This run uses the IHP SG13G2 PDK with a modified .lib file. The gates' delay, capacitance and power values were changed, so the results differ from those of the original IHP SG13G2. The other PDK files (.lef, .gds, wire RC) are unchanged.

**config.mk**
```make
export PLATFORM = ihp-sg13g2
export DESIGN_NAME = wr_time_counter
export DESIGN_NICKNAME = d
export VERILOG_FILES = /design/src/rtl/wr_timing_pkg.sv /design/src/rtl/wr_pps_pulse_gen.sv /design/src/rtl/wr_time_counter.sv
export SDC_FILE = /design/constraint.sdc
export NUM_CORES = 1
export LEC_CHECK = 0
export ABC_AREA = 1
export BUFFER_PORTS_ARGS = -buffer_cell sg13g2_buf_2
export CAP_MARGIN = 5
export CORE_UTILIZATION = 47
export CTS_BUF_LIST = sg13g2_buf_4 sg13g2_buf_8
export DETAILED_ROUTE_END_ITERATION = 10
export LIB_FILES = /design/modified/sg13g2_stdcell_typ_1p20V_25C.lib
export PLACE_DENSITY = 0.72
export SLEW_MARGIN = 15
export SYNTH_ARGS = -nofsm -noshare
export SYNTH_HDL_FRONTEND = slang
export SYNTH_SLANG_ARGS = --single-unit
```
**constraint.sdc**
```tcl
create_clock -name clk_sys -period 4.29 [get_ports clk_sys]
set_input_delay 0.429 -clock clk_sys [delete_from_list [all_inputs] [get_ports clk_sys]]
set_output_delay 0.429 -clock clk_sys [all_outputs]
set_load 0.05 [all_outputs]
```
**src/rtl/wr_timing_pkg.sv**
```systemverilog
// rtl/wr_timing_pkg.sv - shared lock-state type and default timing constants for the WR time counter
package wr_timing_pkg;

    typedef enum logic [1:0] {
        ST_UNSYNC   = 2'd0,
        ST_ALIGN    = 2'd1,
        ST_LOCKED   = 2'd2,
        ST_HOLDOVER = 2'd3
    } wr_lock_state_t;

    localparam int unsigned WR_CLK_PERIOD_NS = 8;
    localparam int unsigned WR_NS_PER_SEC    = 1_000_000_000;

endpackage

```
**src/rtl/wr_pps_pulse_gen.sv**
```systemverilog
// rtl/wr_pps_pulse_gen.sv - non-retriggerable pulse stretcher for the regenerated PPS
module wr_pps_pulse_gen #(
    parameter int unsigned WIDTH_CYCLES = 4
) (
    input  logic clk_sys,
    input  logic rst,
    input  logic start,
    output logic pulse
);

    localparam int unsigned CNT_W = (WIDTH_CYCLES > 1) ? $clog2(WIDTH_CYCLES) : 1;
    localparam logic [CNT_W-1:0] CNT_LOAD = CNT_W'(WIDTH_CYCLES - 1);
    localparam logic [CNT_W-1:0] CNT_ONE  = CNT_W'(1);

    logic [CNT_W-1:0] remaining;

    // start is only honoured while idle, so a running pulse always completes unchanged
    always_ff @(posedge clk_sys or posedge rst) begin
        if (rst) begin
            pulse     <= 1'b0;
            remaining <= '0;
        end else if (pulse) begin
            if (remaining == '0) begin
                pulse <= 1'b0;
            end else begin
                remaining <= remaining - CNT_ONE;
            end
        end else if (start) begin
            pulse     <= 1'b1;
            remaining <= CNT_LOAD;
        end
    end

endmodule

```
**src/rtl/wr_time_counter.sv**
```systemverilog
// rtl/wr_time_counter.sv - PPS-aligned seconds/nanoseconds counter with lock qualification
// Optional holdover state is built when WR_TIME_COUNTER_HOLDOVER_EN is defined.
module wr_time_counter
    import wr_timing_pkg::*;
#(
    parameter int unsigned CLK_PERIOD_NS    = WR_CLK_PERIOD_NS,
    parameter int unsigned NS_PER_SEC       = WR_NS_PER_SEC,
    parameter int unsigned LOCK_COUNT       = 3,
    parameter int unsigned PPS_WIDTH_CYCLES = 4,
    parameter int unsigned HOLDOVER_SECS    = 8
) (
    input  logic        clk_sys,
    input  logic        rst,
    input  logic        pps_in,
    input  logic [63:0] tm_tai,
    input  logic        tm_tai_valid,
    output logic [31:0] cntr_nsec,
    output logic [39:0] cntr_utc,
    output logic        cntr_valid,
    output logic        pps_out,
    output logic        sync_err,
    output logic [1:0]  lock_state
);

    localparam logic [31:0] NS_STEP = 32'(CLK_PERIOD_NS);
    localparam logic [31:0] WRAP_NS = 32'(NS_PER_SEC - CLK_PERIOD_NS);
    localparam int unsigned GOOD_W  = $clog2(LOCK_COUNT + 1);
    localparam logic [GOOD_W-1:0] GOOD_ONE  = GOOD_W'(1);
    localparam logic [GOOD_W-1:0] GOOD_LAST = GOOD_W'(LOCK_COUNT - 1);

    wr_lock_state_t    state, state_n;
    logic              pps_in_d;
    logic              pps_rise, wrap, in_phase;
    logic [31:0]       nsec_n;
    logic [39:0]       utc_n, tai_sec;
    logic [GOOD_W-1:0] good, good_n;
    logic              sync_err_n;
    logic              unused_tai;

    assign tai_sec    = tm_tai[39:0];
    assign unused_tai = ^tm_tai[63:40];
    assign pps_rise   = pps_in & ~pps_in_d;
    assign wrap       = (cntr_nsec == WRAP_NS);
    assign in_phase   = pps_rise & wrap;
    assign lock_state = state;

`ifdef WR_TIME_COUNTER_HOLDOVER_EN
    localparam int unsigned MISS_W = $clog2(HOLDOVER_SECS + 1);
    localparam logic [MISS_W-1:0] MISS_ONE  = MISS_W'(1);
    localparam logic [MISS_W-1:0] MISS_LAST = MISS_W'(HOLDOVER_SECS - 1);
    logic [MISS_W-1:0] miss, miss_n;

    always_ff @(posedge clk_sys or posedge rst) begin
        if (rst) begin
            miss <= '0;
        end else begin
            miss <= miss_n;
        end
    end
`else
    logic unused_holdover;
    assign unused_holdover = ^32'(HOLDOVER_SECS);
`endif

    always_comb begin
        state_n    = state;
        good_n     = good;
        sync_err_n = 1'b0;
`ifdef WR_TIME_COUNTER_HOLDOVER_EN
        miss_n     = miss;
`endif
        if (wrap) begin
            nsec_n = '0;
            utc_n  = cntr_utc + 40'd1;
        end else begin
            nsec_n = cntr_nsec + NS_STEP;
            utc_n  = cntr_utc;
        end

        if (!tm_tai_valid) begin
            state_n = ST_UNSYNC;
            good_n  = '0;
`ifdef WR_TIME_COUNTER_HOLDOVER_EN
            miss_n  = '0;
`endif
        end else begin
            case (state)
                ST_UNSYNC: begin
                    if (pps_rise) begin
                        nsec_n  = '0;
                        utc_n   = tai_sec;
                        good_n  = GOOD_ONE;
                        state_n = ST_ALIGN;
                    end
                end
                ST_ALIGN: begin
                    if (in_phase) begin
                        utc_n  = tai_sec;
                        good_n = good + GOOD_ONE;
                        if (good == GOOD_LAST) begin
                            state_n = ST_LOCKED;
                        end
                    end else if (pps_rise) begin
                        sync_err_n = 1'b1;
                        nsec_n     = '0;
                        utc_n      = tai_sec;
                        good_n     = GOOD_ONE;
                    end else if (wrap) begin
                        state_n = ST_UNSYNC;
                        good_n  = '0;
                    end
                end
                ST_LOCKED: begin
                    if (in_phase) begin
                        sync_err_n = (tai_sec != utc_n);
                        utc_n      = tai_sec;
                    end else if (pps_rise) begin
                        sync_err_n = 1'b1;
                        nsec_n     = '0;
                        utc_n      = tai_sec;
                        good_n     = GOOD_ONE;
                        state_n    = ST_ALIGN;
                    end else if (wrap) begin
`ifdef WR_TIME_COUNTER_HOLDOVER_EN
                        miss_n  = MISS_ONE;
                        state_n = ST_HOLDOVER;
`else
                        good_n  = '0;
                        state_n = ST_UNSYNC;
`endif
                    end
                end
`ifdef WR_TIME_COUNTER_HOLDOVER_EN
                ST_HOLDOVER: begin
                    if (in_phase) begin
                        miss_n  = '0;
                        state_n = ST_LOCKED;
                    end else if (pps_rise) begin
                        sync_err_n = 1'b1;
                        nsec_n     = '0;
                        utc_n      = tai_sec;
                        good_n     = GOOD_ONE;
                        miss_n     = '0;
                        state_n    = ST_ALIGN;
                    end else if (wrap) begin
                        if (miss == MISS_LAST) begin
                            miss_n  = '0;
                            good_n  = '0;
                            state_n = ST_UNSYNC;
                        end else begin
                            miss_n = miss + MISS_ONE;
                        end
                    end
                end
`endif
                default: begin
                    good_n  = '0;
                    state_n = ST_UNSYNC;
                end
            endcase
        end
    end

    always_ff @(posedge clk_sys or posedge rst) begin
        if (rst) begin
            pps_in_d   <= 1'b0;
            cntr_nsec  <= '0;
            cntr_utc   <= '0;
            state      <= ST_UNSYNC;
            good       <= '0;
            sync_err   <= 1'b0;
            cntr_valid <= 1'b0;
        end else begin
            pps_in_d   <= pps_in;
            cntr_nsec  <= nsec_n;
            cntr_utc   <= utc_n;
            state      <= state_n;
            good       <= good_n;
            sync_err   <= sync_err_n;
            cntr_valid <= (state_n == ST_LOCKED) || (state_n == ST_HOLDOVER);
        end
    end

    // pulse begins on the edge where cntr_nsec returns to 0
    wr_pps_pulse_gen #(
        .WIDTH_CYCLES(PPS_WIDTH_CYCLES)
    ) u_pps_gen (
        .clk_sys(clk_sys),
        .rst    (rst),
        .start  (wrap & cntr_valid),
        .pulse  (pps_out)
    );

endmodule
```
**ihp-sg13g2_excerpts/config.mk**
```make
# Some lines of ihp-sg13g2/config.mk
# A value set with ?= is a default, which the design's own settings replace.
export DONT_USE_CELLS += \
sg13g2_lgcp_1 \
sg13g2_sighold \
sg13g2_slgcp_1 \
sg13g2_dfrbp_2
export CORE_MARGIN ?= 17.5
export PLACE_DENSITY ?= 0.65
export MIN_ROUTING_LAYER    ?= Metal2
export MAX_ROUTING_LAYER    ?= Metal5
```
**ihp-sg13g2_excerpts/tech.lef**
```lef
# Some lines of ihp-sg13g2/lef/sg13g2_tech.lef
LAYER Metal1
  TYPE ROUTING ;
  DIRECTION HORIZONTAL ;
  PITCH 0.42 ;
  WIDTH 0.16 ;
END Metal1
LAYER Metal2
  TYPE ROUTING ;
  DIRECTION VERTICAL ;
  PITCH 0.48 ;
  WIDTH 0.20 ;
END Metal2
LAYER Metal3
  TYPE ROUTING ;
  DIRECTION HORIZONTAL ;
  PITCH 0.42 ;
  WIDTH 0.20 ;
END Metal3
LAYER Metal4
  TYPE ROUTING ;
  DIRECTION VERTICAL ;
  PITCH 0.48 ;
  WIDTH 0.20 ;
END Metal4
LAYER Metal5
  TYPE ROUTING ;
  DIRECTION HORIZONTAL ;
  PITCH 0.42 ;
  WIDTH 0.20 ;
END Metal5
# Some lines of ihp-sg13g2/lef/sg13g2_stdcell.lef
SITE CoreSite
  CLASS CORE ;
  SIZE 0.48 BY 3.78 ;
END CoreSite
```
**ihp-sg13g2_excerpts/setRC.tcl**
```tcl
# Some lines of ihp-sg13g2/setRC.tcl
# kohm/um and pF/um, for estimates until the routed wires are extracted.
set_layer_rc -layer Metal2 -resistance 2.53519E-03 -capacitance 1.69121E-04
set_layer_rc -layer Metal3 -resistance 1.54329E-03 -capacitance 1.82832E-04
set_layer_rc -layer Metal4 -resistance 6.31424E-04 -capacitance 1.66454E-04
set_layer_rc -layer Metal5 -resistance 6.84051E-04 -capacitance 8.57431E-05
set_wire_rc -signal -resistance 2.07259E-03 -capacitance 1.73072E-04
set_wire_rc -clock -resistance 2.48603E-03 -capacitance 1.44812E-04
```
**ihp-sg13g2_excerpts/modified/cells.lib**
```liberty
/* Modified .lib (not the original IHP SG13G2 values) */
/* Excerpt of the modified library that the flow read. It holds, for a selection of cell families,
   the type with the most instances after synthesis of run 1. Some cells of the worst setup path
   after layout of run 1 are included. Some of that path's arcs have their delay table, with only
   the index points near the path's slews and loads. Further tables are examples, with their first
   few index points only. Everything else is left out. */
/* /design/modified/sg13g2_stdcell_typ_1p20V_25C.lib (modified) */
library (sg13g2_stdcell_typ_1p20V_25C) {
  delay_model : table_lookup;
  capacitive_load_unit (1,pf);
  leakage_power_unit : "1pW";
  time_unit : "1ns";
  voltage_unit : "1V";
  nom_voltage : 1.2;
  power_lut_template (POWER_7x7ds1) {
    variable_1 : input_transition_time;
    variable_2 : total_output_net_capacitance;
  }
  lu_table_template (TIMING_DELAY_7x7ds1) {
    variable_1 : input_net_transition;
    variable_2 : total_output_net_capacitance;
  }
  power_lut_template (passive_POWER_7x1ds1) {
    variable_1 : input_transition_time;
  }
  cell (sg13g2_a21oi_1) {
    area : 9.072;
    cell_leakage_power : 153.399;
    pin (Y) {
      direction : "output";
      function : "!((A1*A2)+B1)";
      timing () {
        related_pin : "A1";
        timing_sense : negative_unate;
        timing_type : combinational;
        cell_rise (TIMING_DELAY_7x7ds1) {
          index_1 ("0.0186, 0.0966, 0.174");
          index_2 ("0.001, 0.0234, 0.039");
          values ( \
            "0.0333062, 0.126879, 0.190803", \
            "0.0515799, 0.149925, 0.214149", \
            "0.061583, 0.169301, 0.234343" \
          );
        }
      }
    }
    pin (A1) {
      direction : "input";
      capacitance : 0.00304406;
      rise_capacitance : 0.00301578;
      fall_capacitance : 0.00307234;
    }
    pin (A2) {
      direction : "input";
      capacitance : 0.00307998;
      rise_capacitance : 0.00312678;
      fall_capacitance : 0.00303319;
    }
    pin (B1) {
      direction : "input";
      capacitance : 0.00290707;
      rise_capacitance : 0.00297829;
      fall_capacitance : 0.00283587;
    }
  }
  cell (sg13g2_and2_1) {
    area : 9.072;
    cell_leakage_power : 200.911;
    pin (X) {
      direction : "output";
      function : "(A*B)";
      timing () {
        related_pin : "A";
        timing_sense : positive_unate;
        timing_type : combinational;
        cell_rise (TIMING_DELAY_7x7ds1) {
          index_1 ("0.0186, 0.0966");
          index_2 ("0.001, 0.0234");
          values ( \
            "0.0576788, 0.117521", \
            "0.0856839, 0.146373" \
          );
        }
      }
    }
    pin (A) {
      direction : "input";
      capacitance : 0.0019832;
      rise_capacitance : 0.00198461;
      fall_capacitance : 0.00198178;
    }
    pin (B) {
      direction : "input";
      capacitance : 0.00197817;
      rise_capacitance : 0.00201981;
      fall_capacitance : 0.00193654;
    }
  }
  cell (sg13g2_buf_1) {
    area : 7.2576;
    cell_leakage_power : 246.007;
    pin (X) {
      direction : "output";
      function : "A";
      timing () {
        related_pin : "A";
        timing_sense : positive_unate;
        timing_type : combinational;
        cell_rise (TIMING_DELAY_7x7ds1) {
          index_1 ("0.0186, 0.0966");
          index_2 ("0.001, 0.0234");
          values ( \
            "0.0447308, 0.103784", \
            "0.0746769, 0.134305" \
          );
        }
      }
    }
    pin (A) {
      direction : "input";
      capacitance : 0.00215022;
      rise_capacitance : 0.00217809;
      fall_capacitance : 0.00212235;
    }
  }
  cell (sg13g2_dfrbpq_1) {
    area : 48.9888;
    cell_leakage_power : 587.093;
    pin (Q) {
      direction : "output";
      function : "IQ";
      timing () {
        related_pin : "CLK";
        timing_sense : non_unate;
        timing_type : rising_edge;
        cell_rise (TIMING_DELAY_7x7ds1) {
          index_1 ("0.0186, 0.0966");
          index_2 ("0.001, 0.0234");
          values ( \
            "0.078156, 0.110778", \
            "0.0969415, 0.129851" \
          );
        }
      }
    }
    pin (CLK) {
      direction : "input";
      capacitance : 0.00240962;
      rise_capacitance : 0.00258333;
      fall_capacitance : 0.00220696;
      internal_power () {
        rise_power (passive_POWER_7x1ds1) {
          index_1 ("0.0186, 0.0966, 0.174");
          values ( \
            "0.00883744, 0.0085284, 0.00854952" \
          );
        }
      }
    }
    pin (D) {
      direction : "input";
      capacitance : 0.00123507;
      rise_capacitance : 0.00122629;
      fall_capacitance : 0.00124386;
    }
    pin (RESET_B) {
      direction : "input";
      capacitance : 0.00442539;
      rise_capacitance : 0.00443403;
      fall_capacitance : 0.00441819;
    }
    ff (IQ,IQN) {
      clear : "RESET_B'";
      clocked_on : "CLK";
      next_state : "D";
    }
  }
  cell (sg13g2_inv_1) {
    area : 5.4432;
    cell_leakage_power : 73.7137;
    pin (Y) {
      direction : "output";
      function : "!(A)";
      internal_power () {
        related_pin : "A";
        rise_power (POWER_7x7ds1) {
          index_1 ("0.0186, 0.0966, 0.174");
          index_2 ("0.001, 0.0234, 0.039");
          values ( \
            "0.00151837, 0.00195253, 0.00194656", \
            "0.00151792, 0.00171085, 0.00178751", \
            "0.0017014, 0.00165515, 0.00170146" \
          );
        }
      }
    }
    pin (A) {
      direction : "input";
      capacitance : 0.0029248;
      rise_capacitance : 0.00297758;
      fall_capacitance : 0.00287202;
    }
  }
  cell (sg13g2_inv_2) {
    area : 7.2576;
    pin (Y) {
      direction : "output";
      function : "!(A)";
      timing () {
        related_pin : "A";
        timing_sense : negative_unate;
        timing_type : combinational;
        cell_fall (TIMING_DELAY_7x7ds1) {
          index_1 ("0.0186, 0.0966");
          index_2 ("0.001, 0.0468");
          values ( \
            "0.0133232, 0.0551835", \
            "0.0263479, 0.0902817" \
          );
        }
      }
    }
    pin (A) {
      direction : "input";
      capacitance : 0.00578838;
      rise_capacitance : 0.00589193;
      fall_capacitance : 0.00568482;
    }
  }
  cell (sg13g2_mux2_1) {
    area : 18.144;
    cell_leakage_power : 369.509;
    pin (X) {
      direction : "output";
      function : "(!S*A0)+(S*A1)";
      timing () {
        related_pin : "A0";
        timing_sense : positive_unate;
        timing_type : combinational;
        cell_rise (TIMING_DELAY_7x7ds1) {
          index_1 ("0.0186, 0.0966");
          index_2 ("0.001, 0.0234, 0.039");
          values ( \
            "0.0567666, 0.107509, 0.139404", \
            "0.0822841, 0.133266, 0.16523" \
          );
        }
      }
    }
    pin (A0) {
      direction : "input";
      capacitance : 0.00294738;
      rise_capacitance : 0.00299239;
      fall_capacitance : 0.00290236;
    }
    pin (A1) {
      direction : "input";
      capacitance : 0.00305769;
      rise_capacitance : 0.00310251;
      fall_capacitance : 0.00301286;
    }
    pin (S) {
      direction : "input";
      capacitance : 0.00535333;
      rise_capacitance : 0.00540239;
      fall_capacitance : 0.00530427;
    }
  }
  cell (sg13g2_nand2_1) {
    area : 7.2576;
    cell_leakage_power : 184.428;
    pin (Y) {
      direction : "output";
      function : "!(A*B)";
    }
    pin (A) {
      direction : "input";
      capacitance : 0.00277049;
      rise_capacitance : 0.00281053;
      fall_capacitance : 0.00273045;
    }
    pin (B) {
      direction : "input";
      capacitance : 0.002859;
      rise_capacitance : 0.00297219;
      fall_capacitance : 0.00274579;
    }
  }
  cell (sg13g2_nand2_2) {
    area : 10.8864;
    pin (Y) {
      direction : "output";
      function : "!(A*B)";
      timing () {
        related_pin : "A";
        timing_sense : negative_unate;
        timing_type : combinational;
        cell_fall (TIMING_DELAY_7x7ds1) {
          index_1 ("0.0186, 0.0966, 0.174");
          index_2 ("0.001, 0.0468, 0.078");
          values ( \
            "0.0258159, 0.119493, 0.181336", \
            "0.0452577, 0.157993, 0.220588", \
            "0.0562272, 0.191434, 0.257869" \
          );
        }
      }
    }
    pin (A) {
      direction : "input";
      capacitance : 0.00536796;
      rise_capacitance : 0.00545685;
      fall_capacitance : 0.00527907;
    }
    pin (B) {
      direction : "input";
      capacitance : 0.0054846;
      rise_capacitance : 0.00571422;
      fall_capacitance : 0.00525499;
    }
  }
  cell (sg13g2_nor2_1) {
    area : 7.2576;
    cell_leakage_power : 176.627;
    pin (Y) {
      direction : "output";
      function : "!(A+B)";
      timing () {
        related_pin : "A";
        timing_sense : negative_unate;
        timing_type : combinational;
        cell_fall (TIMING_DELAY_7x7ds1) {
          index_1 ("0.0186, 0.0966");
          index_2 ("0.001, 0.0234");
          values ( \
            "0.0130764, 0.0398629", \
            "0.0267471, 0.0640884" \
          );
        }
      }
      internal_power () {
        related_pin : "B";
        rise_power (POWER_7x7ds1) {
          index_1 ("0.0186, 0.0966");
          index_2 ("0.001, 0.0234");
          values ( \
            "0.00199674, 0.00237021", \
            "0.00192217, 0.00214379" \
          );
        }
      }
    }
    pin (A) {
      direction : "input";
      capacitance : 0.00291905;
      rise_capacitance : 0.00289169;
      fall_capacitance : 0.00294641;
    }
    pin (B) {
      direction : "input";
      capacitance : 0.0028023;
      rise_capacitance : 0.00287306;
      fall_capacitance : 0.00273153;
    }
  }
  cell (sg13g2_nor2b_1) {
    area : 9.072;
    pin (Y) {
      direction : "output";
      function : "!(A+!B_N)";
      timing () {
        related_pin : "B_N";
        timing_sense : positive_unate;
        timing_type : combinational;
        cell_rise (TIMING_DELAY_7x7ds1) {
          index_1 ("0.0966, 0.174");
          index_2 ("0.001, 0.0234");
          values ( \
            "0.0548231, 0.123232", \
            "0.0660343, 0.134538" \
          );
        }
      }
    }
    pin (A) {
      direction : "input";
      capacitance : 0.00280654;
      rise_capacitance : 0.00287748;
      fall_capacitance : 0.0027356;
    }
    pin (B_N) {
      direction : "input";
      capacitance : 0.00217529;
      rise_capacitance : 0.00220428;
      fall_capacitance : 0.00214631;
    }
  }
  cell (sg13g2_nor3_1) {
    area : 9.072;
    pin (Y) {
      direction : "output";
      function : "!(A+B+C)";
      timing () {
        related_pin : "B";
        timing_sense : negative_unate;
        timing_type : combinational;
        cell_rise (TIMING_DELAY_7x7ds1) {
          index_1 ("0.0186, 0.0966");
          index_2 ("0.001, 0.0234");
          values ( \
            "0.037091, 0.140486", \
            "0.0501711, 0.155425" \
          );
        }
      }
    }
    pin (A) {
      direction : "input";
      capacitance : 0.00289054;
      rise_capacitance : 0.00285132;
      fall_capacitance : 0.00292975;
    }
    pin (B) {
      direction : "input";
      capacitance : 0.00290137;
      rise_capacitance : 0.00289214;
      fall_capacitance : 0.0029106;
    }
    pin (C) {
      direction : "input";
      capacitance : 0.00278281;
      rise_capacitance : 0.00285713;
      fall_capacitance : 0.00270849;
    }
  }
  cell (sg13g2_nor3_2) {
    area : 16.3296;
    pin (Y) {
      direction : "output";
      function : "!(A+B+C)";
      timing () {
        related_pin : "C";
        timing_sense : negative_unate;
        timing_type : combinational;
        cell_rise (TIMING_DELAY_7x7ds1) {
          index_1 ("0.0186, 0.0966");
          index_2 ("0.001, 0.0468, 0.078");
          values ( \
            "0.0240749, 0.131834, 0.203195", \
            "0.0361542, 0.147076, 0.21881" \
          );
        }
      }
    }
    pin (A) {
      direction : "input";
      capacitance : 0.0055293;
      rise_capacitance : 0.00546615;
      fall_capacitance : 0.00559245;
    }
    pin (B) {
      direction : "input";
      capacitance : 0.00552173;
      rise_capacitance : 0.00552014;
      fall_capacitance : 0.0055233;
    }
    pin (C) {
      direction : "input";
      capacitance : 0.00534898;
      rise_capacitance : 0.00551342;
      fall_capacitance : 0.00518452;
    }
  }
  cell (sg13g2_o21ai_1) {
    area : 9.072;
    cell_leakage_power : 144.37;
    pin (Y) {
      direction : "output";
      function : "!((A1+A2)*B1)";
      timing () {
        related_pin : "A1";
        timing_sense : negative_unate;
        timing_type : combinational;
        cell_rise (TIMING_DELAY_7x7ds1) {
          index_1 ("0.0186, 0.0966, 0.174");
          index_2 ("0.001, 0.0234");
          values ( \
            "0.0474575, 0.158775", \
            "0.0676973, 0.181783", \
            "0.0808576, 0.201473" \
          );
        }
      }
    }
    pin (A1) {
      direction : "input";
      capacitance : 0.00330412;
      rise_capacitance : 0.0033949;
      fall_capacitance : 0.00321334;
    }
    pin (A2) {
      direction : "input";
      capacitance : 0.00327379;
      rise_capacitance : 0.00345699;
      fall_capacitance : 0.00309059;
    }
    pin (B1) {
      direction : "input";
      capacitance : 0.00314544;
      rise_capacitance : 0.00323363;
      fall_capacitance : 0.00305725;
    }
  }
  cell (sg13g2_xnor2_1) {
    area : 14.5152;
    cell_leakage_power : 331.104;
    pin (Y) {
      direction : "output";
      function : "!(A^B)";
      timing () {
        related_pin : "A";
        timing_sense : non_unate;
        timing_type : combinational;
        cell_rise (TIMING_DELAY_7x7ds1) {
          index_1 ("0.0186, 0.0966, 0.174");
          index_2 ("0.001, 0.0234, 0.039");
          values ( \
            "0.0451488, 0.154724, 0.229368", \
            "0.0680084, 0.181424, 0.25637", \
            "0.0822092, 0.204485, 0.280078" \
          );
        }
      }
    }
    pin (A) {
      direction : "input";
      capacitance : 0.00500339;
      rise_capacitance : 0.00503293;
      fall_capacitance : 0.00497385;
    }
    pin (B) {
      direction : "input";
      capacitance : 0.0045286;
      rise_capacitance : 0.00454755;
      fall_capacitance : 0.00450964;
    }
  }
}
```
The following results are with the modified .lib, not the original.
Use of the excerpt's cells after synthesis of run 1
Instances and area: nor2_1 (number 232, total area 1683.8 um2); inv_1 (number 145, total area 789.3 um2); nor3_1 (number 95, total area 861.8 um2); dfrbpq_1 (number 81, total area 3968.1 um2); a21oi_1 (number 42, total area 381.0 um2); nand2_1 (number 32, total area 232.2 um2); nor2b_1 (number 17, total area 154.2 um2); nand2_2 (number 15, total area 163.3 um2); buf_1 (number 12, total area 87.1 um2); nor3_2 (number 8, total area 130.6 um2); inv_2 (number 7, total area 50.8 um2); xnor2_1 (number 5, total area 72.6 um2); and2_1 (number 3, total area 27.2 um2); o21ai_1 (number 3, total area 27.2 um2); mux2_1 (number 1, total area 18.1 um2); types not in the excerpt (15) (number 57, total area 790.9 um2); all cells (number 755, total area 9438.3 um2).

Worst setup path after layout of run 1, arc by arc
With extracted wires. A load is pins plus wire; the timer also models wire resistance, so a delay can differ from the table's value at that load.

Kind: reg-to-reg. Clock arrival at the launching flip-flop: 0.1946 ns.

Arc by arc: dfrbpq_1 (pins CLK to Q, edge in and out rise to rise, input wire delay 0.0000 ns, input transition 0.0263 ns, fanout 3, load 0.0154 pF, cell delay 0.1008 ns); inv_2 (pins A to Y, edge in and out rise to fall, input wire delay 0.0001 ns, input transition 0.0353 ns, fanout 2, load 0.0108 pF, cell delay 0.0260 ns); nor2_1 (pins B to Y, edge in and out fall to rise, input wire delay 0.0001 ns, input transition 0.0189 ns, fanout 1, load 0.0033 pF, cell delay 0.0254 ns); inv_1 (pins A to Y, edge in and out rise to fall, input wire delay 0.0000 ns, input transition 0.0230 ns, fanout 1, load 0.0034 pF, cell delay 0.0205 ns); nor3_1 (pins C to Y, edge in and out fall to rise, input wire delay 0.0000 ns, input transition 0.0134 ns, fanout 2, load 0.0172 pF, cell delay 0.1030 ns); nor2b_1 (pins B_N to Y, edge in and out rise to rise, input wire delay 0.0005 ns, input transition 0.1265 ns, fanout 1, load 0.0060 pF, cell delay 0.0743 ns); nand2_2 (pins A to Y, edge in and out rise to fall, input wire delay 0.0000 ns, input transition 0.0353 ns, fanout 3, load 0.0155 pF, cell delay 0.0607 ns); nor4_2 (pins D to Y, edge in and out fall to rise, input wire delay 0.0002 ns, input transition 0.0574 ns, fanout 5, load 0.0255 pF, cell delay 0.1158 ns); nand2_2 (pins A to Y, edge in and out rise to fall, input wire delay 0.0004 ns, input transition 0.1394 ns, fanout 2, load 0.0094 pF, cell delay 0.0743 ns); nor4_2 (pins D to Y, edge in and out fall to rise, input wire delay 0.0001 ns, input transition 0.0541 ns, fanout 5, load 0.0221 pF, cell delay 0.1047 ns); nand2_2 (pins A to Y, edge in and out rise to fall, input wire delay 0.0003 ns, input transition 0.1229 ns, fanout 1, load 0.0066 pF, cell delay 0.0638 ns); nor4_2 (pins D to Y, edge in and out fall to rise, input wire delay 0.0001 ns, input transition 0.0456 ns, fanout 5, load 0.0227 pF, cell delay 0.1051 ns); (+5 left out); nor4_1 (pins D to Y, edge in and out fall to rise, input wire delay 0.0001 ns, input transition 0.0532 ns, fanout 3, load 0.0184 pF, cell delay 0.1519 ns); nor2b_1 (pins A to Y, edge in and out rise to fall, input wire delay 0.0001 ns, input transition 0.1858 ns, fanout 2, load 0.0077 pF, cell delay 0.0449 ns); nor3_1 (pins B to Y, edge in and out fall to rise, input wire delay 0.0000 ns, input transition 0.0310 ns, fanout 1, load 0.0035 pF, cell delay 0.0507 ns); nor2_1 (pins A to Y, edge in and out rise to fall, input wire delay 0.0000 ns, input transition 0.0429 ns, fanout 1, load 0.0058 pF, cell delay 0.0238 ns); nor2_1 (pins A to Y, edge in and out fall to rise, input wire delay 0.0001 ns, input transition 0.0168 ns, fanout 1, load 0.0033 pF, cell delay 0.0284 ns); inv_1 (pins A to Y, edge in and out rise to fall, input wire delay 0.0000 ns, input transition 0.0229 ns, fanout 1, load 0.0064 pF, cell delay 0.0260 ns); nor3_2 (pins A to Y, edge in and out fall to rise, input wire delay 0.0000 ns, input transition 0.0199 ns, fanout 1, load 0.0096 pF, cell delay 0.0564 ns); nand2_2 (pins A to Y, edge in and out rise to fall, input wire delay 0.0001 ns, input transition 0.0506 ns, fanout 1, load 0.0071 pF, cell delay 0.0474 ns); nor3_2 (pins C to Y, edge in and out fall to rise, input wire delay 0.0001 ns, input transition 0.0355 ns, fanout 1, load 0.0146 pF, cell delay 0.0587 ns); nor2b_1 (pins A to Y, edge in and out rise to fall, input wire delay 0.0005 ns, input transition 0.0642 ns, fanout 1, load 0.0058 pF, cell delay 0.0251 ns); nor2b_2 (pins A to Y, edge in and out fall to rise, input wire delay 0.0000 ns, input transition 0.0170 ns, fanout 1, load 0.0072 pF, cell delay 0.0253 ns); nor2b_1 (pins A to Y, edge in and out rise to fall, input wire delay 0.0001 ns, input transition 0.0245 ns, fanout 1, load 0.0018 pF, cell delay 0.0131 ns).

Arrival time: 2.0794 ns. Required time: 4.4285 ns. Setup slack: 2.3491 ns.

The following results are with the modified .lib, not the original.
==> impl_metrics.tcl, run 1 <==
set metrics [dict create \
    crit_start "cntr_nsec[20]" \
    drc 0 \
    ys_types 30 \
    layout.cell_area.non_filler_mm2 0.0111 \
    synthTopCellsByCount "nor2_1, inv_1, nor3_1, dfrbpq_1, a21oi_1" \
    drt_iter0_drc 211 \
    fin_util 0.560 \
    slew_viol_final 0 \
    fmax_mhz 515 \
    total_power_mw 1.94 \
    antenna_found_initial 0 \
    seqCellArea_mm2 0.00397 \
    portBuffers 120 \
    grt_max_degree 17 \
    antenna_left 0 \
    synth.cell_area_mm2 0.00944 \
    hold_viol_final 0 \
    worstReg2RegEnd "sync_err" \
    worstSetupEndpoint "sync_err" \
    vias 4806 \
    dp_slack_ps 2320 \
    vias_per_cell 5.23 \
    crit_path_frequent_cell "nand2_2" \
    worstSetupStartpointType "register" \
    hold_buffers 0 \
    clk_pin_slew_ps 30 \
    yosys-top-cells-area "dfrbpq_1, nor2_1, nor3_1" \
    die_h_um 177 \
    synth_cells 755 \
    p_per_area_mw_per_mm2 175 \
    die_area_mm2 0.0312 \
    crit_slowest_cell "nor4_1" \
    vdd_drop_max_v 0.00366 \
    pin_count 145 \
    maxSlewHeadroom 0.900 \
    critPathMaxStageDelay_ps 150 \
    hpwl_um 15100 \
    drv_fanout 1 \
    areaGrowthSynthToFinish_pct 17.2 \
    arrival_ps 2080 \
    drt-total-wl_um 18300 \
    worstSetupPathType "register to register" \
    cp.depth 28 \
    hold_start "cntr_nsec[1]" \
    n_tap_cell 0 \
    period_share 0.452 \
    placed_cells 887 \
    crit_family "simple AND/OR/NAND/NOR gates" \
    status "complete, but fails checks" \
    wirelength_metal2_um 10000 \
    die_w_um 177 \
    cp-end-kind "register" \
    syn_area_per_cell_um2 12.5 \
    dr.pass1.iters 4 \
    setup_slack_ps 2350 \
    layout-drive-gt1-share 0.214 \
    cts_num_sinks 81 \
    n_antenna_cell 0 \
    n_fill_cell 1179 \
    cts_made_buffers 17 \
    hp-class "register to register" \
    root_buffer "buf_8" \
    rsz0062_at_grt "no" \
    worstPathRequired_ps 4430 \
    wl_per_cell_um 19.9 \
    fin_crit_ps 1940 \
    syn-num-nets 823 \
    core_mm2 0.0197 \
    netlist.area_leader.share 0.420 \
    rr_startpoint "cntr_nsec[20]" \
    fin_hold_ws_ps 137 \
    initial_core_util 0.478 \
    max_slew.worst_pin.slew_ps 252 \
    stdcell_count 919 \
    clockBufferDepth 2 \
    first_global_vias 4808 \
    yosysTopAreaCell "dfrbpq_1" \
    setup_viol 0 \
    htreeDepth 4 \
    regToRegSetupSlack_ps 2350 \
    place_area_mm2 0.0106 \
    nets 974 \
    violations "fanout limit" \
    overflow 0 \
    rr_worst_depth 28 \
    seq_area_frac_synth 0.420 \
    gp_congestion 0.519 \
    grt_pass1_wl_um 29000 \
    p_leak_nw 1240 \
    worstSkewPairLatency_ps 200 \
    synth.most_common_cell "nor2_1" \
    fin_setup_tns_ps 0 \
    ys.warnings.count 1 \
    ys_ff_latch 81 \
    rows 37 \
    maxCapViolations 0 \
    wl_metal3_um 8050 \
    cp_num_buf_inv 4 \
    post_cts_resized 0 \
    crit_fanout 5 \
    multi_input_area_mm2 0.00449 \
    cts_tree "done" \
    wl_metal4_um 207 \
    ys.flop_type "dfrbpq_1" \
    grt.total_usage 0.0803 \
    post-cts-setup-buffers 0 \
    finClkSkew_ps 3.90 \
]
## where the power goes
part	internal [mW]	total (mW)	switching [mW]
Sequential	0.894	0.942	0.0480
Combinational	0.143	0.451	0.308
Clock	0.346	0.547	0.200
## state kept, by name, indices dropped and copies added, names as in the netlist
| name | flops |
|---|---|
| u_pps_gen.remaining | 2 |
| cntr_nsec | 32 |
| cntr_valid | 1 |
| u_pps_gen.pulse | 1 |
| lock_state | 1 |
| good | 2 |
| sync_err | 1 |
| cntr_utc | 40 |
| pps_in_d | 1 |
## how the worst min path moves through the flow
stage	endpoint	slack, ps	depth (start not counted)
detailed placement	cntr_nsec[3]	130	1
floorplan	u_pps_gen.remaining[0]	140	1
global placement	cntr_nsec[3]	130	1
CTS	cntr_nsec[3]	140	1
global route	cntr_nsec[3]	140	1
finish	cntr_nsec[1]	140	1
## metal layers
metal / global-route usage / share of wire
Metal5: 0 / 0
Metal4: 0 / 0.011
Metal3: 0.128 / 0.44
Metal2: 0.201 / 0.55
## cell type report
cell class              count  area share
clock buffers              17      0.0362
clock inverters            15     0.00738
inverters                 152      0.0759
multi-input cells         507       0.406
flip-flops and latches     81       0.359
repair buffers            147       0.116
## cell families after synthesis
| group | count (synthesis) | synth area share |
|---|---|---|
| and+or+nand+nor | 447 | 0.411 |
| buffers and inverters | 167 | 0.104 |
| xor gates and xnor gates | 6 | 0.00923 |
| muxes | 1 | 0.00192 |
| AOI/OAI and AO/OA | 53 | 0.0530 |
| DFF | 81 | 0.420 |
## cells in the final DEF (no fill, tap or decap), types with 2 or more instances in the layout
cell / count
xnor2_1: 5
inv_2: 7
buf_8: 17
nor4_2: 12
nor2b_1: 17
nand4_1: 2
and2_1: 3
nor2b_2: 6
nor2_2: 11
dfrbpq_1: 81
buf_1: 27
a21oi_1: 42
nand2_1: 32
nor3_1: 95
buf_2: 120
nand2_2: 15
nand3_1: 2
a22oi_1: 6
inv_1: 160
o21ai_1: 3
nor2_1: 232
nor3_2: 8
nor4_1: 9
Note: power is estimated with default switching activity, not from simulation.
==> run 2: changes to the inputs <==
==> constraint.sdc (replaced) <==
create_clock -name clk_sys -period 1.9 [get_ports clk_sys]
set_input_delay 0.19 -clock clk_sys [delete_from_list [all_inputs] [get_ports clk_sys]]
set_output_delay 0.19 -clock clk_sys [all_outputs]
set_load 0.05 [all_outputs]
The following results are with the modified .lib, not the original.
==> run 2 against run 1 <==
Sequential share of layout area shrank 1.2 points; flip-flop and latch count is the same; critical endpoint is now cntr_nsec[31]; register-to-register slack lost 2200 ps; clock power grew 130%; largest cell class unchanged; highest routed layer unchanged; power grew 130%; cell count grew 4.5%; global-route usage grew 0.31 points; die area is the same; the flow still finishes with violations (fanout limit).
==> impl_metrics.tcl, run 2 (same netlist as run 1, synthesis figures left out) <==
set metrics [dict create \
    grt.total_usage 0.0834 \
    vias_per_cell 5.26 \
    overflow 0 \
    areaGrowthSynthToFinish_pct 21.5 \
    p_per_area_mw_per_mm2 387 \
    n_tap_cell 0 \
    critPathMaxStageDelay_ps 100 \
    pin_count 145 \
    dr.pass1.iters 4 \
    rows 37 \
    grt_max_degree 17 \
    cp-end-kind "register" \
    top_regs "cntr_utc: 40 flops, cntr_nsec: 32 flops" \
    setup_viol 0 \
    clockBufferDepth 2 \
    drv_fanout 1 \
    drt-total-wl_um 19500 \
    hold_buffers 0 \
    setup_slack_ps 127 \
    p_leak_nw 1180 \
    crit_slowest_cell "and2_2" \
    layout_common_cells "nor2_1, inv_1, buf_2, nor3_1, dfrbpq_1" \
    status "complete, but fails checks" \
    first_global_vias 5026 \
    worstSetupStartpointType "register" \
    rr_worst_depth 30 \
    htreeDepth 4 \
    finClkSkew_ps 5.11 \
    crit_path_frequent_cell "nand2_2" \
    dp_slack_ps 73.6 \
    antenna_left 0 \
    nets 1015 \
    initial_core_util 0.478 \
    die_area_mm2 0.0312 \
    slew_viol_final 0 \
    grt_pass1_wl_um 30400 \
    stdcell_count 960 \
    clk_pin_slew_ps 30 \
    largest_register_ffs 40 \
    antenna_found_initial 0 \
    total_power_mw 4.44 \
    fmax_mhz 564 \
    wl_per_cell_um 20.3 \
    period_share 0.933 \
    core_mm2 0.0197 \
    max_slew.worst_pin.slew_ps 201 \
    crit_fanout 4 \
    cts_made_buffers 17 \
    cts_tree "done" \
    n_antenna_cell 0 \
    violations "fanout limit" \
    rsz0062_at_grt "yes" \
    root_buffer "buf_8" \
    die_h_um 177 \
    hold_viol_final 0 \
    portBuffers 120 \
    worstPathRequired_ps 2040 \
    placed_cells 904 \
    worstSkewPairLatency_ps 200 \
    maxCapViolations 0 \
    die_w_um 177 \
    cts_num_sinks 81 \
    fin_crit_ps 1770 \
    hp-class "input pin to register" \
    drc 0 \
    vdd_drop_max_v 0.00505 \
    vias 5049 \
    largest-register "cntr_utc" \
    min_path_cells 1 \
    final_common_cell "nor2_1" \
    layout-drive-gt1-share 0.234 \
    drt_iter0_drc 258 \
    n_fill_cell 1181 \
    fin_hold_ws_ps 72.3 \
    arrival_ps 1910 \
    hpwl_um 15500 \
    gp_congestion 0.522 \
    maxSlewHeadroom 0.920 \
    worstSetupPathType "register to register" \
    fin_setup_tns_ps 0 \
]
run 2: cell types whose count changed in the layout (fill, tap and decap cells not counted), moves of 4 or more:
cell and delta:
buf_2 +8, nand2_1 -4, nand2_2 +4, buf_1 +33
run 2: report_power, final:
| part | switching (mW) | internal (mW) |
|---|---|---|
| sequential | 0.106 | 2.02 |
| combinational | 0.712 | 0.339 |
| clock | 0.476 | 0.781 |
| total | 1.29 | 3.14 |
run 2: timing repair:
item | in CTS | in global routing
setup endpoints to repair | 0 | 5
setup buffers | 0 | 24
resized for setup | 0 | 24
run 2: cell type report:
class                           instances  area (um2)  share of cell area
Clock buffer                           17         401              0.0350
Multi-Input combinational cell        507        4580               0.399
Inverter                              152         842              0.0734
Clock inverter                         15        81.6             0.00712
Sequential cell                        81        3970               0.346
Timing Repair Buffer                  188        1600               0.139
run 2: per-stage QoR:
step / utilization / cell area (um2)
detailed placement: 0.543 / 10700
floorplan: - / 9440
global route: 0.581 / 11500
finish: 0.581 / 11500
global placement: 0.543 / 10700
CTS: 0.567 / 11200
run 2: path summary, 6_finish.rpt:
kind,start,end,slack (ps)
max,cntr_nsec[3],cntr_nsec[31],130
min,pps_in,pps_in_d,70
max reg2reg,cntr_nsec[3],cntr_nsec[31],130
min reg2reg,cntr_nsec[1],cntr_nsec[1],140
max in group asynchronous,rst,pps_in_d,1220
min in group asynchronous,rst,cntr_nsec[2],210
run 2: critical path: cells and delay by family, from the launching register on:
family / cells / cell delay [ps]
xor+xnor: 1 / 70
buf+inv: 5 / 190
flops: 1 / 90
simple gates: 24 / 1370
run 2: layer usage:
| metal | track usage | wire length, um | share of wire | vias up |
|---|---|---|---|---|
| Metal4 | 0 | 322 | 0.017 | 0 |
| Metal2 | 0.208 | 10700 | 0.55 | 2165 |
| Metal5 | 0 | 0 | 0 | - |
| Metal3 | 0.134 | 8450 | 0.43 | 71 |
| Metal1 | - | - | - | 2813 |
==> run 3: changes to the inputs <==
--- a/config.mk
+++ b/config.mk
@@ -8,11 +8,13 @@
 export ABC_AREA = 1
 export BUFFER_PORTS_ARGS = -buffer_cell sg13g2_buf_2
 export CAP_MARGIN = 5
-export CORE_UTILIZATION = 47
+export CELL_PAD_IN_SITES_DETAIL_PLACEMENT = 1
+export CELL_PAD_IN_SITES_GLOBAL_PLACEMENT = 1
+export CORE_UTILIZATION = 41
 export CTS_BUF_LIST = sg13g2_buf_4 sg13g2_buf_8
 export DETAILED_ROUTE_END_ITERATION = 10
 export LIB_FILES = /design/modified/sg13g2_stdcell_typ_1p20V_25C.lib
-export PLACE_DENSITY = 0.72
+export PLACE_DENSITY_LB_ADDON = 0.1
 export SLEW_MARGIN = 15
 export SYNTH_ARGS = -nofsm -noshare
 export SYNTH_HDL_FRONTEND = slang
The following results are with the modified .lib, not the original.
==> run 3 against run 2 <==
The flow still finishes with violations (fanout limit); worst hold slack worse by 13 ps; first-iteration DRC count down 3.9%; sequential share of layout area down 0.79 points; count of clock-buffer cells in the layout unchanged; non-clock buffer count up 14; critical path depth unchanged; largest cell class unchanged.
==> impl_metrics.tcl, run 3 (same netlist as run 1, synthesis figures left out) <==
set metrics [dict create \
    cts_made_buffers 17 \
    crit_fanout 4 \
    rows 39 \
    worstPathRequired_ps 2050 \
    worstSetupStartpointType "register" \
    clk_pin_slew_ps 30 \
    largest_register_ffs 40 \
    n_tap_cell 0 \
    final_common_cell "nor2_1" \
    antenna_left 0 \
    layout_common_cells "nor2_1, inv_1, buf_2, nor3_1, dfrbpq_1" \
    vias 5259 \
    hold_start "pps_in" \
    crit_family "simple AND/OR/NAND/NOR gates" \
    grt_max_degree 17 \
    p_leak_nw 1290 \
    die_w_um 187 \
    multi_input_area_mm2 0.00470 \
    slew_viol_final 0 \
    vias_per_cell 5.40 \
    die_h_um 187 \
    antenna_found_initial 0 \
    areaGrowthSynthToFinish_pct 24.3 \
    hp-class "input pin to register" \
    wl_per_cell_um 23.6 \
    gp_congestion 0.512 \
    top_regs "cntr_utc: 40 flops, cntr_nsec: 32 flops" \
    layout-drive-gt1-share 0.255 \
    vdd_drop_max_v 0.00719 \
    hpwl_um 18500 \
    finClkSkew_ps 4.20 \
    drc 0 \
    placed_cells 903 \
    pin_count 145 \
    cp-end-kind "register" \
    die_area_mm2 0.0349 \
    period_share 0.971 \
    grt.total_usage 0.0875 \
    critPathMaxStageDelay_ps 100 \
    maxCapViolations 0 \
    place_area_mm2 0.0107 \
    rr_startpoint "cntr_nsec[3]" \
    max_slew.worst_pin.slew_ps 290 \
    drt_iter0_drc 248 \
    htreeDepth 4 \
    layout.cell_area.non_filler_mm2 0.0117 \
    n_antenna_cell 0 \
    violations "fanout limit" \
    cp_num_buf_inv 5 \
    seqCellArea_mm2 0.00397 \
    maxSlewHeadroom 0.884 \
    portBuffers 120 \
    arrival_ps 1990 \
    root_buffer "buf_8" \
    fin_hold_ws_ps 59.2 \
    largest-register "cntr_utc" \
    total_power_mw 4.48 \
    initial_core_util 0.423 \
    cts_tree "done" \
    first_global_vias 5462 \
    fin_setup_tns_ps 0 \
    crit_slowest_cell "dfrbpq_2" \
    core_mm2 0.0223 \
    rr_worst_depth 30 \
    dr.pass1.iters 4 \
    fmax_mhz 542 \
    drv_fanout 1 \
    grt_pass1_wl_um 35000 \
    p_per_area_mw_per_mm2 382 \
    overflow 0 \
    hold_path_end "pps_in_d" \
    regToRegSetupSlack_ps 60 \
    drt-total-wl_um 23000 \
    hold_viol_final 0 \
    clockBufferDepth 2 \
    crit_path_frequent_cell "nand2_2" \
    setup_viol 0 \
    min_path_cells 1 \
    status "complete, but fails checks" \
    n_fill_cell 1692 \
    fin_crit_ps 1840 \
    hold_buffers 0 \
    rsz0062_at_grt "yes" \
    worstReg2RegEnd "sync_err" \
    cp.depth 30 \
    worstSetupPathType "register to register" \
    cts_num_sinks 81 \
    stdcell_count 974 \
    worstSkewPairLatency_ps 200 \
    nets 1029 \
]
run 3: cell count changes in the layout (fill, tap and decap cells not counted), moves of 2 or more:
cell / previous run / this run
nor2_1: 230 / 222
nand2_2: 19 / 21
nor2b_1: 14 / 16
nor3_2: 11 / 19
nand2_1: 28 / 26
nor4_1: 6 / 3
buf_1: 60 / 70
nor2_2: 13 / 21
nor2b_2: 9 / 7
nor3_1: 92 / 84
nor4_2: 15 / 18
buf_8: 17 / 19
run 3: repair_timing:
item	CTS	global route
setup buffers	2	38
setup endpoints to repair	1	6
resized for setup	0	47
pin swaps	1	12
run 3: worst reg2reg max path: cells and delay by family (launching register included):
family | cells | stage delay, ps
buf+inv | 5 | 260
flops | 1 | 100
simple gates | 25 | 1430
run 3: through the flow:
stage	util	setup slack [ps]
after floorplan	-	215
after global placement	0.480	93.5
after detailed placement	0.480	-16.8
after CTS	0.502	9.22
after global routing	0.526	-109
final	0.526	56.0
run 3: per-layer routing:
layer	wire length, um	up-vias	track usage
Metal5	41	-	0
Metal4	338	3	0
Metal3	8850	41	0.122
Metal2	13800	2370	0.240
Metal1	-	2845	-
run 3: area by class of cell:
cell class | count | share of cell area
clock inverters | 15 | 0.00696
flip-flops and latches | 81 | 0.338
multi-input cells | 507 | 0.400
clock buffers | 17 | 0.0342
repair buffers | 202 | 0.148
inverters | 152 | 0.0719
run 3: power by group:
part | switching, mW | internal, mW | total [mW]
Combinational | 0.748 | 0.341 | 1.09
Clock | 0.473 | 0.780 | 1.25
Sequential | 0.116 | 2.02 | 2.14
Total | 1.34 | 3.14 | 4.48
run 3: worst max-delay path by stage:
| stage | startpoint | slack (ps) | endpoint |
|---|---|---|---|
| final | cntr_nsec[3] | 60 | sync_err |
| after global routing | cntr_nsec[4] | -110 | sync_err |
| after CTS | cntr_nsec[3] | 9 | cntr_nsec[31] |
| after detailed placement | cntr_nsec[3] | -20 | cntr_nsec[31] |
| after global placement | cntr_nsec[20] | 90 | sync_err |
| after floorplan | cntr_nsec[3] | 210 | cntr_nsec[31] |
